### src/rtl/atm_session_controller.sv
// ATM session controller: multi-account balances and PINs, PIN lockout, per-session
// withdrawal limit, and a shared history ring streamed out as a mini-statement.
module atm_session_controller #(
  parameter int NUM_ACCOUNTS = 4,
  parameter int ACCT_W       = $clog2(NUM_ACCOUNTS),
  parameter int BAL_W        = 16,
  parameter int AMT_W        = 8,
  parameter int PIN_W        = 4,
  parameter int DEFAULT_PIN  = 4,
  parameter int INIT_BALANCE = 128,
  parameter int MAX_ATTEMPTS = 3,
  parameter int LOCK_CYCLES  = 24,
  parameter int WD_LIMIT     = 100,
  parameter int HIST_DEPTH   = 8
) (
  input  logic              clk,
  input  logic              reset,
  input  logic              card_valid,
  input  logic [ACCT_W-1:0] card_id,
  input  logic              pin_valid,
  input  logic [PIN_W-1:0]  pin_in,
  input  logic              op_valid,
  input  logic [2:0]        op_code,
  input  logic [AMT_W-1:0]  amount,
  output logic              ready,
  output logic              resp_valid,
  output logic [2:0]        status,
  output logic [BAL_W-1:0]  balance_out,
  output logic              locked,
  output logic              stmt_valid,
  output logic [AMT_W:0]    stmt_data,
  output logic              stmt_done
);
  localparam int HIST_W = $clog2(HIST_DEPTH);
  localparam int ATT_W  = $clog2(MAX_ATTEMPTS + 1);
  localparam int TMR_W  = $clog2(LOCK_CYCLES + 1);

  typedef enum logic [2:0] {S_IDLE, S_PIN, S_MENU, S_STMT, S_LOCKED} state_t;
  typedef enum logic [2:0] {
    ST_OK = 3'd0, ST_BAD_PIN = 3'd1, ST_NO_FUNDS = 3'd2, ST_LIMIT = 3'd3,
    ST_OVERFLOW = 3'd4, ST_LOCKED = 3'd5, ST_BAD_OP = 3'd6
  } status_t;

  state_t            r_state, w_next;
  logic [ACCT_W-1:0] r_acct, w_acct;
  logic [ATT_W-1:0]  r_att, w_att;
  logic [TMR_W-1:0]  r_tmr, w_tmr;
  logic [BAL_W-1:0]  r_wd, w_wd;
  logic [BAL_W-1:0]  r_bal [NUM_ACCOUNTS];
  logic [PIN_W-1:0]  r_pin [NUM_ACCOUNTS];
  logic [ACCT_W-1:0] r_h_acct [HIST_DEPTH];
  logic              r_h_type [HIST_DEPTH];
  logic [AMT_W-1:0]  r_h_amt  [HIST_DEPTH];
  logic [HIST_W-1:0] r_wptr, r_scan;
  logic [HIST_W:0]   r_count;
  logic              r_resp_valid;
  status_t           r_status;
  logic [BAL_W-1:0]  r_bal_out;

  logic              w_resp, w_bal_upd, w_bal_wr, w_hist_wr, w_hist_type, w_pin_wr;
  status_t           w_status;
  logic [BAL_W-1:0]  w_bal_cur, w_bal_new;
  logic [BAL_W:0]    w_amt_ext, w_dep_sum, w_wd_sum;
  logic [ATT_W:0]    w_att_inc;
  logic [HIST_W-1:0] w_slot;
  logic              w_scan_last, w_populated;

  assign w_bal_cur   = r_bal[r_acct];
  assign w_amt_ext   = (BAL_W+1)'(amount);
  // Sums carry one extra bit so overflow and limit tests never wrap.
  assign w_dep_sum   = {1'b0, w_bal_cur} + w_amt_ext;
  assign w_wd_sum    = {1'b0, r_wd} + w_amt_ext;
  assign w_att_inc   = {1'b0, r_att} + (ATT_W+1)'(1);
  assign w_scan_last = (r_scan == HIST_W'(HIST_DEPTH - 1));
  assign w_slot      = r_wptr - r_scan - HIST_W'(1);
  assign w_populated = ({1'b0, r_scan} < r_count);

  assign ready       = (r_state == S_IDLE) || (r_state == S_PIN) || (r_state == S_MENU);
  assign locked      = (r_state == S_LOCKED);
  assign resp_valid  = r_resp_valid;
  assign status      = r_status;
  assign balance_out = r_bal_out;
  assign stmt_valid  = (r_state == S_STMT) && w_populated && (r_h_acct[w_slot] == r_acct);
  assign stmt_data   = stmt_valid ? {r_h_type[w_slot], r_h_amt[w_slot]} : '0;
  assign stmt_done   = (r_state == S_STMT) && w_scan_last;

  always_ff @(posedge clk) begin
    if (!reset) r_state <= S_IDLE;
    else        r_state <= w_next;
  end

  always_comb begin
    w_next      = r_state;
    w_acct      = r_acct;
    w_att       = r_att;
    w_tmr       = r_tmr;
    w_wd        = r_wd;
    w_resp      = 1'b0;
    w_status    = ST_OK;
    w_bal_upd   = 1'b0;
    w_bal_wr    = 1'b0;
    w_bal_new   = w_bal_cur;
    w_hist_wr   = 1'b0;
    w_hist_type = 1'b0;
    w_pin_wr    = 1'b0;
    unique case (r_state)
      S_IDLE: if (card_valid) begin
        w_acct = card_id;
        w_att  = '0;
        w_wd   = '0;
        w_next = S_PIN;
      end
      S_PIN: if (pin_valid) begin
        w_resp = 1'b1;
        if (pin_in == r_pin[r_acct]) begin
          w_bal_upd = 1'b1;
          w_att     = '0;
          w_next    = S_MENU;
        end else if (w_att_inc >= (ATT_W+1)'(MAX_ATTEMPTS)) begin
          w_status = ST_LOCKED;
          w_att    = '0;
          w_tmr    = TMR_W'(LOCK_CYCLES);
          w_next   = S_LOCKED;
        end else begin
          w_status = ST_BAD_PIN;
          w_att    = w_att_inc[ATT_W-1:0];
        end
      end
      S_LOCKED: begin
        if (r_tmr <= TMR_W'(1)) begin
          w_tmr  = '0;
          w_next = S_IDLE;
        end else begin
          w_tmr = r_tmr - TMR_W'(1);
        end
      end
      S_MENU: if (op_valid) begin
        w_resp = 1'b1;
        case (op_code)
          3'd0: begin
            if (amount == '0)                      w_status = ST_BAD_OP;
            else if (w_amt_ext > {1'b0, w_bal_cur}) w_status = ST_NO_FUNDS;
            else if (w_wd_sum > (BAL_W+1)'(WD_LIMIT)) w_status = ST_LIMIT;
            else begin
              w_bal_new = w_bal_cur - w_amt_ext[BAL_W-1:0];
              w_bal_wr  = 1'b1;
              w_bal_upd = 1'b1;
              w_wd      = w_wd_sum[BAL_W-1:0];
              w_hist_wr = 1'b1;
            end
          end
          3'd1: begin
            if (amount == '0)        w_status = ST_BAD_OP;
            else if (w_dep_sum[BAL_W]) w_status = ST_OVERFLOW;
            else begin
              w_bal_new   = w_dep_sum[BAL_W-1:0];
              w_bal_wr    = 1'b1;
              w_bal_upd   = 1'b1;
              w_hist_wr   = 1'b1;
              w_hist_type = 1'b1;
            end
          end
          3'd2: w_bal_upd = 1'b1;
          3'd3: begin
            w_resp = 1'b0;
            w_next = S_STMT;
          end
          3'd4: begin
            w_bal_upd = 1'b1;
            w_next    = S_IDLE;
          end
          3'd5: begin
            w_pin_wr  = 1'b1;
            w_bal_upd = 1'b1;
          end
          default: w_status = ST_BAD_OP;
        endcase
      end
      S_STMT: if (w_scan_last) w_next = S_MENU;
      default: w_next = S_IDLE;
    endcase
  end

  always_ff @(posedge clk) begin
    if (!reset) begin
      r_acct       <= '0;
      r_att        <= '0;
      r_tmr        <= '0;
      r_wd         <= '0;
      r_bal        <= '{default: BAL_W'(INIT_BALANCE)};
      r_pin        <= '{default: PIN_W'(DEFAULT_PIN)};
      r_h_acct     <= '{default: '0};
      r_h_type     <= '{default: 1'b0};
      r_h_amt      <= '{default: '0};
      r_wptr       <= '0;
      r_scan       <= '0;
      r_count      <= '0;
      r_resp_valid <= 1'b0;
      r_status     <= ST_OK;
      r_bal_out    <= '0;
    end else begin
      r_acct       <= w_acct;
      r_att        <= w_att;
      r_tmr        <= w_tmr;
      r_wd         <= w_wd;
      r_resp_valid <= w_resp;
      r_status     <= w_status;
      if (w_bal_upd) r_bal_out <= w_bal_new;
      if (w_bal_wr)  r_bal[r_acct] <= w_bal_new;
      if (w_pin_wr)  r_pin[r_acct] <= amount[PIN_W-1:0];
      if (w_hist_wr) begin
        r_h_acct[r_wptr] <= r_acct;
        r_h_type[r_wptr] <= w_hist_type;
        r_h_amt[r_wptr]  <= amount;
        r_wptr           <= r_wptr + HIST_W'(1);
        if (r_count != (HIST_W+1)'(HIST_DEPTH)) r_count <= r_count + (HIST_W+1)'(1);
      end
      r_scan <= (r_state == S_STMT) ? r_scan + HIST_W'(1) : '0;
    end
  end
endmodule

### config.mk
export PLATFORM = ihp-sg13g2
export DESIGN_NAME = atm_session_controller
export DESIGN_NICKNAME = d
export VERILOG_FILES = /design/src/rtl/atm_session_controller.sv
export SDC_FILE = /design/constraint.sdc
export NUM_CORES = 1
export LEC_CHECK = 0
export BUFFER_PORTS_ARGS = -buffer_cell sg13g2_buf_2
export CAP_MARGIN = 5
export CORE_MARGIN = 24
export CORE_UTILIZATION = 34
export CTS_CLUSTER_DIAMETER = 100
export DETAILED_ROUTE_END_ITERATION = 8
export PLACE_DENSITY = 0.48
export SETUP_SLACK_MARGIN = 0.15
export SKIP_LAST_GASP = 1
export SYNTH_ARGS = -nofsm -noshare
export SYNTH_HDL_FRONTEND = slang
export SYNTH_SLANG_ARGS = --single-unit
### constraint.sdc
create_clock -name clk -period 3.4 [get_ports clk]
set_clock_uncertainty 0.15 [all_clocks]
set_input_delay 0.17 -clock clk [delete_from_list [all_inputs] [get_ports clk]]
set_output_delay 0.17 -clock clk [all_outputs]
set_load 0.02 [all_outputs]
==> results of run 1 <==
-- how the worst max path moves through the flow --
stage	from	to	slack, ns
CTS	r_acct[1]$_SDFFE_PN0P_	r_h_amt[43]$_SDFFE_PN0P_	0.17
floorplan	r_acct[1]$_SDFFE_PN0P_	r_h_type[0]$_SDFFE_PN0P_	0.97
global route	r_acct[1]$_SDFFE_PN0P_	r_bal[9]$_SDFFE_PN0P_	0.15
finish	amount[2]	r_bal[0]$_SDFFE_PN0P_	0.37
global placement	r_acct[1]$_SDFFE_PN0P_	r_h_amt[56]$_SDFFE_PN0P_	0.26
detailed placement	r_acct[1]$_SDFFE_PN0P_	r_h_amt[52]$_SDFFE_PN0P_	0.15
-- cell type report --
class	count	area (um2)	share of cell area, %
Clock buffer	43	1750	6.07
Multi-Input combinational cell	1099	12200	42.1
Tie cell	226	1640	5.67
Inverter	36	200	0.690
Sequential cell	226	11100	38.3
Clock inverter	2	14.5	0.0502
Timing Repair Buffer	241	2070	7.15
-- power groups by stage --
stage	registers, mW	logic [mW]	clock network (mW)
global placement	3.71	0.780	0
detailed placement	3.71	0.778	0
global route	3.68	0.870	2.66
CTS	3.68	0.788	2.55
finish	3.68	0.790	2.50
floorplan	3.71	0.590	0
-- flip-flops by register name, indices dropped and copies added (netlist names), 3 cells and up --
register / flops
r_bal: 64
r_h_amt: 64
balance_out: 16
r_h_acct: 16
r_pin: 16
r_wd: 16
r_h_type: 8
r_tmr: 5
r_count: 4
r_scan: 3
r_state: 3
r_wptr: 3
status: 3
-- cells by family after synthesis --
logic type | Yosys count | synth area share, %
and+or+nand+nor | 587 | 21.4
other | 1 | 0.0290
DFF | 226 | 44.3
muxes | 97 | 10.4
AOI/OAI and AO/OA | 377 | 14.7
buffers and inverters | 197 | 7.01
xor gates and xnor gates | 38 | 2.21
-- layer usage --
| layer | GRT usage (%) | up-vias |
|---|---|---|
| Metal5 | 0 | - |
| Metal2 | 17.1 | 5488 |
| Metal4 | 0.249 | 0 |
| Metal3 | 13.0 | 187 |
| Metal1 | - | 6065 |
-- per-stage QoR --
stage | util [%] | worst slack (ns) | power (mW) | hold WS [ns]
detailed placement | 37.0 | 0.151 | 4.49 | 0.116
global route | 39.8 | 0.146 | 7.21 | 0.00523
finish | 39.8 | 0.366 | 6.98 | 0.0317
floorplan | - | 0.967 | 4.30 | 0.104
CTS | 39.6 | 0.167 | 7.02 | 0.000692
global placement | 37.0 | 0.256 | 4.49 | 0.114
-- worst register-to-register path: stages, from the launching register on --
cell and delay, ns:
dfrbpq_2 0.25, buf_4 0.19, buf_1 0.14, buf_1 0.19
nand2b_1 0.11, nand3_1 0.08, o21ai_1 0.17, buf_1 0.19
nand3_1 0.16, or3_1 0.26, a21oi_2 0.16, nor3_1 0.17
mux2_1 0.15, o21ai_1 0.36, a21oi_1 0.15
-- what timing repair did --
item / CTS / global route
setup endpoints to repair: 12 / 164
endpoints found under the hold margin: 13 / 0
setup buffers: 1 / 13
pin swaps: 1 / 7
hold buffers: 7 / 0
resized for setup: 1 / 2
-- cell usage in the layout (no fill, tap or decap), types with 19 or more instances in the layout --
cell type and n:
buf_1 151, nand3_1 81, inv_1 34, a22oi_1 27, tiehi 226, buf_16 34
nor2_1 93, mux4_1 42, and2_1 90, dfrbpq_1 225, a221oi_1 19, nor2b_1 19
nor4_1 21, xnor2_1 31, a21oi_1 138, nand2_1 112, or2_1 19, nor3_1 39
o21ai_1 170, nand2b_1 32, nand4_1 19, mux2_1 55, buf_2 74
==> results.toml, run 1 <==
[critical_path]
crit_required_ns = 3.42
critPathSlowestCell = "dlygate4sd3_1"
worst-path-stages = 14
rr_worst_depth = 14
max_stage_delay_ns = 0.37
cp_common_cell = "a21oi_1"
cp_max_fo = 8
r2r-start = "r_acct[1]$_SDFFE_PN0P_"
path_delay_family = "compound AO/OA/AOI/OAI gates"
startpoint_type = "input pin"
r2r_slack_ns = 0.38
worstSetupEndpointType = "register"
reg2reg_to = "balance_out[1]$_SDFFE_PN0P_"
worstPathArrival_ns = 3.05
crit_buf_inv = 5
path_cells = "dlygate4sd3_1 -> buf_2 -> buf_1 -> buf_1 -> inv_1 -> a21o_1 -> a21oi_1 -> a21oi_1 -> or3_1 -> nand2_2 -> a22oi_1 -> nand2_1 -> a21oi_1 -> a21oi_1"
crit_type = "in2reg"

[pwr]
pwr-share-seq_pct = 52.8
ir_worst_vdd_v = 0.00513
power_frac_comb_pct = 11.3
cellPowerDensity_nw_per_um2 = 241
leakage_nw = 2850
p_switching_mw = 1.34
p_int_mw = 5.64
swShare_pct = 19.2
p_clk_share_pct = 35.9

[cts]
clock_sinks = 226
tritoncts = "done"
cts-htree-levels = 3
clkTransAtPathRegs_ns = 0.03
clk_latency_ns = 0.31
numCtsBuffers = 39
cts.path.max_buffers = 3
root_buffer = "buf_8"

[place]
placedCellCount = 1807
gp_congestion = 0.478
placed_area_um2 = 26900
dp_hpwl_mm = 45.8
numPortBuffers = 54

[global_route]
grt_pass1_wl_mm = 88.7
grt_pass1_vias = 12230
antenna_found_initial = 0
grt_overflow = 0
grt_max_degree = 9
track_usage_pct = 7.50

[finish]
nFillCells = 4622
drive_gt1_share_pct = 8.76
instances_no_fill = 1873
stdcell_area_um2 = 28900
nNetsFinal = 1891
area_growth_pct = 15.7
insertedDiodeCount = 0

[run_status]
status = "finished clean"

[yosys]
syn_area_um2 = 25000
synth_top_area_share_pct = 44.3
syn_avg_cell_area_um2 = 16.4
synth_area_leaders = "dfrbpq_1 (44%), mux4_1 (6.4%), o21ai_1 (6.2%), a21oi_1 (5.0%), mux2_1 (4.0%)"
synth_area_leader_cell = "dfrbpq_1"
synth-seq-area-share_pct = 44.3
netlist_instances = 1523
yosys_warnings = 1
yosysMostFrequentCell = "dfrbpq_1"
ys_top_cells_by_count = "dfrbpq_1 (226), o21ai_1 (170), a21oi_1 (138)"
yosys_most_used_dff = "dfrbpq_1"
ys_seq_elements = 226
synthDistinctLibCells = 43

[routing]
drcViolationCount = 0
ant_nets = 0
wl_per_cell_um = 31.5
vias_per_cell = 6.27
num_vias = 11740
wl_metal2_mm = 29.7
wl_metal4_mm = 1.46
drtIter0Drc = 538
top_layer_used = "Metal4"
routed_wirelength_mm = 59.0
drt-pass1-iter-count = 5
routed-wl-metal3_mm = 27.9

[sta]
setup_viol = 0
hold_viol_final = 0
timing.final.crit_share_pct = 89.2
fin_crit_ns = 3.03
slew_headroom_pct = 78.7
tns_ns = 0
rsz0062_at_grt = "no"
drv_slew = 0
fanout_violations = 0
fmax_mhz = 330
worst_slew_pin_slew_ns = 0.535

[die]
die_width_um = 319
initial_core_util_pct = 34.4
io_pins = 55
chipHeight_um = 319
rows = 71
core_area_um2 = 72700
n_tap_cell = 0
dieArea_um2 = 102000

[worst_hold_path]
hp-class = "in2reg"
min-delay-start = "card_id[1]"
whs_endpoint = "r_acct[1]$_SDFFE_PN0P_"
hold_depth = 3

[run]
drv_cap = 0
Power figures use the tool's default switching activity.
==> run 2: changes to the inputs <==
- CELL_PAD_IN_SITES_DETAIL_PLACEMENT: default -> 1
- CELL_PAD_IN_SITES_GLOBAL_PLACEMENT: default -> 2
- PLACE_DENSITY: 0.48 -> 0.66
==> run 2 against run 1 <==
Sequential power about the same. Die area did not move. Clock-buffer cell count shrank 1. Register-to-register slack got worse by 0.03 ns. Design area up 0.33%. Highest routed layer is now Metal5. Maximum frequency is 0.62% lower. Critical path depth grew 4. Sequential share of layout area is 0.12 points lower.
==> results.toml, run 2 (synthesized netlist as in run 1, its figures left out) <==
[critical_path]
r2r-start = "r_acct[1]$_SDFFE_PN0P_"
crit_buf_inv = 9
path_cells = "buf_8 -> buf_1 -> mux4_1 -> buf_1 -> nor4_2 -> nand2_1 -> nor2_1 -> a22oi_1 -> buf_1 -> nand4_1 -> buf_2 -> buf_1 -> nand3_1 -> buf_4 -> buf_4 -> buf_1 -> o21ai_1 -> a21oi_1"
crit_path_start = "r_acct[1]$_SDFFE_PN0P_"
startpoint_type = "register"
cp_common_cell = "buf_1"
worstPathArrival_ns = 3.07
max_stage_delay_ns = 0.35
crit_required_ns = 3.42
crit_type = "reg2reg"
cp_max_fo = 8
critPathSlowestCell = "mux4_1"
path_delay_family = "buffers and inverters"
worstSetupEndpointType = "register"

[cts]
root_buffer = "buf_8"
clkTransAtPathRegs_ns = 0.03
numCtsBuffers = 39
clk_latency_ns = 0.32
cts.path.max_buffers = 3
cts-htree-levels = 3
clock_sinks = 226
tritoncts = "done"

[finish]
stdcell_area_um2 = 29000
insertedDiodeCount = 0
instances_no_fill = 1893
final_cell_mix = "tiehi (226), dfrbpq_1 (225), buf_1 (172), o21ai_1 (170), a21oi_1 (136)"
reg_top3 = "r_bal x64, r_h_amt x64"
nNetsFinal = 1910
drive_gt1_share_pct = 8.77
nFillCells = 5098
mostFrequentLayoutCell = "tiehi"
area_growth_pct = 16.1

[routing]
drtIter0Drc = 527
vias_per_cell = 6.28
drcViolationCount = 0
drt-pass1-iter-count = 4
routed_wirelength_mm = 62.3
ant_nets = 0
num_vias = 11894
wl_per_cell_um = 32.9

[run_status]
status = "finished clean"

[sta]
fin_ws_ns = 0.347
setup_viol = 0
rsz0062_at_grt = "no"
worst_slew_pin_slew_ns = 0.597
drv_slew = 0
slew_headroom_pct = 76.2
tns_ns = 0
fanout_violations = 0
fmax_mhz = 328
hold_viol_final = 0
timing.final.crit_share_pct = 89.8
fin_crit_ns = 3.05

[die]
rows = 71
dieArea_um2 = 102000
io_pins = 55
core_area_um2 = 72700
n_tap_cell = 0
chipHeight_um = 319
die_width_um = 319
initial_core_util_pct = 34.4

[pwr]
ir_worst_vdd_v = 0.00451
cellPowerDensity_nw_per_um2 = 240
leakage_nw = 2690

[place]
post-place-ws_ns = 0.136
numPortBuffers = 54
gp_congestion = 0.480
dp_hpwl_mm = 49.2
placed_area_um2 = 26900
placedCellCount = 1808

[global_route]
grt_max_degree = 9
grt_pass1_wl_mm = 93.9
grt_overflow = 0
track_usage_pct = 7.92
grt_pass1_vias = 12549
antenna_found_initial = 0

[run]
drv_cap = 0

[worst_hold_path]
min-delay-start = "card_id[1]"
hp-class = "in2reg"
-- run 2: worst min-delay path: cells and delay by family --
kind | cells | cell delay, ns
mux | 1 | 0.12
simple gates | 1 | 0.09
buf+inv | 1 | 0.07
-- run 2: worst paths after layout --
path / to / slack, ns / cells after the start
worst max register to register: balance_out[3]$_SDFFE_PN0P_ / 0.35 / 18
worst min register to register: r_wd[13]$_SDFFE_PN0P_ / 0.12 / 1
worst min-delay path: r_acct[1]$_SDFFE_PN0P_ / 0.02 / 3
worst max-delay path: balance_out[3]$_SDFFE_PN0P_ / 0.35 / 18
-- run 2: repair_timing --
item / 4_1_cts / 5_1_grt
setup endpoints to repair: 12 / 123
hold endpoints to repair: 5 / 0
setup buffers: 4 / 31
pin swaps: 3 / 5
gates resized for setup: 0 / 4
hold buffers: 4 / 0
-- run 2: cell type report --
cell class,count,area [um2],area share (%)
clock inverters,4,29.0,0.100
repair buffers,260,2170,7.49
tie cells,226,1640,5.65
clock buffers,42,1710,5.89
inverters,36,200,0.688
multi-input cells,1099,12200,42.0
flip-flops and latches,226,11100,38.2
-- run 2: where the power goes --
| part | switching (mW) | internal (mW) |
|---|---|---|
| combinational | 0.468 | 0.332 |
| sequential | 0.0232 | 3.66 |
| clock | 0.870 | 1.61 |
-- run 2: metrics by stage --
step | power, mW | utilization [%] | hold slack, ns
finish | 6.96 | 39.9 | 0.0247
CTS | 6.99 | 39.5 | 0.0104
floorplan | 4.30 | - | 0.104
global placement | 4.50 | 37.0 | 0.116
global route | 7.18 | 39.9 | 0.00359
detailed placement | 4.50 | 37.0 | 0.115
-- run 2: per-layer routing --
layer	global-route usage [%]	vias up	wire, um
Metal5	0	-	100
Metal4	0	8	832
Metal3	12.4	146	26600
Metal2	20.1	5640	34800
Metal1	-	6100	-
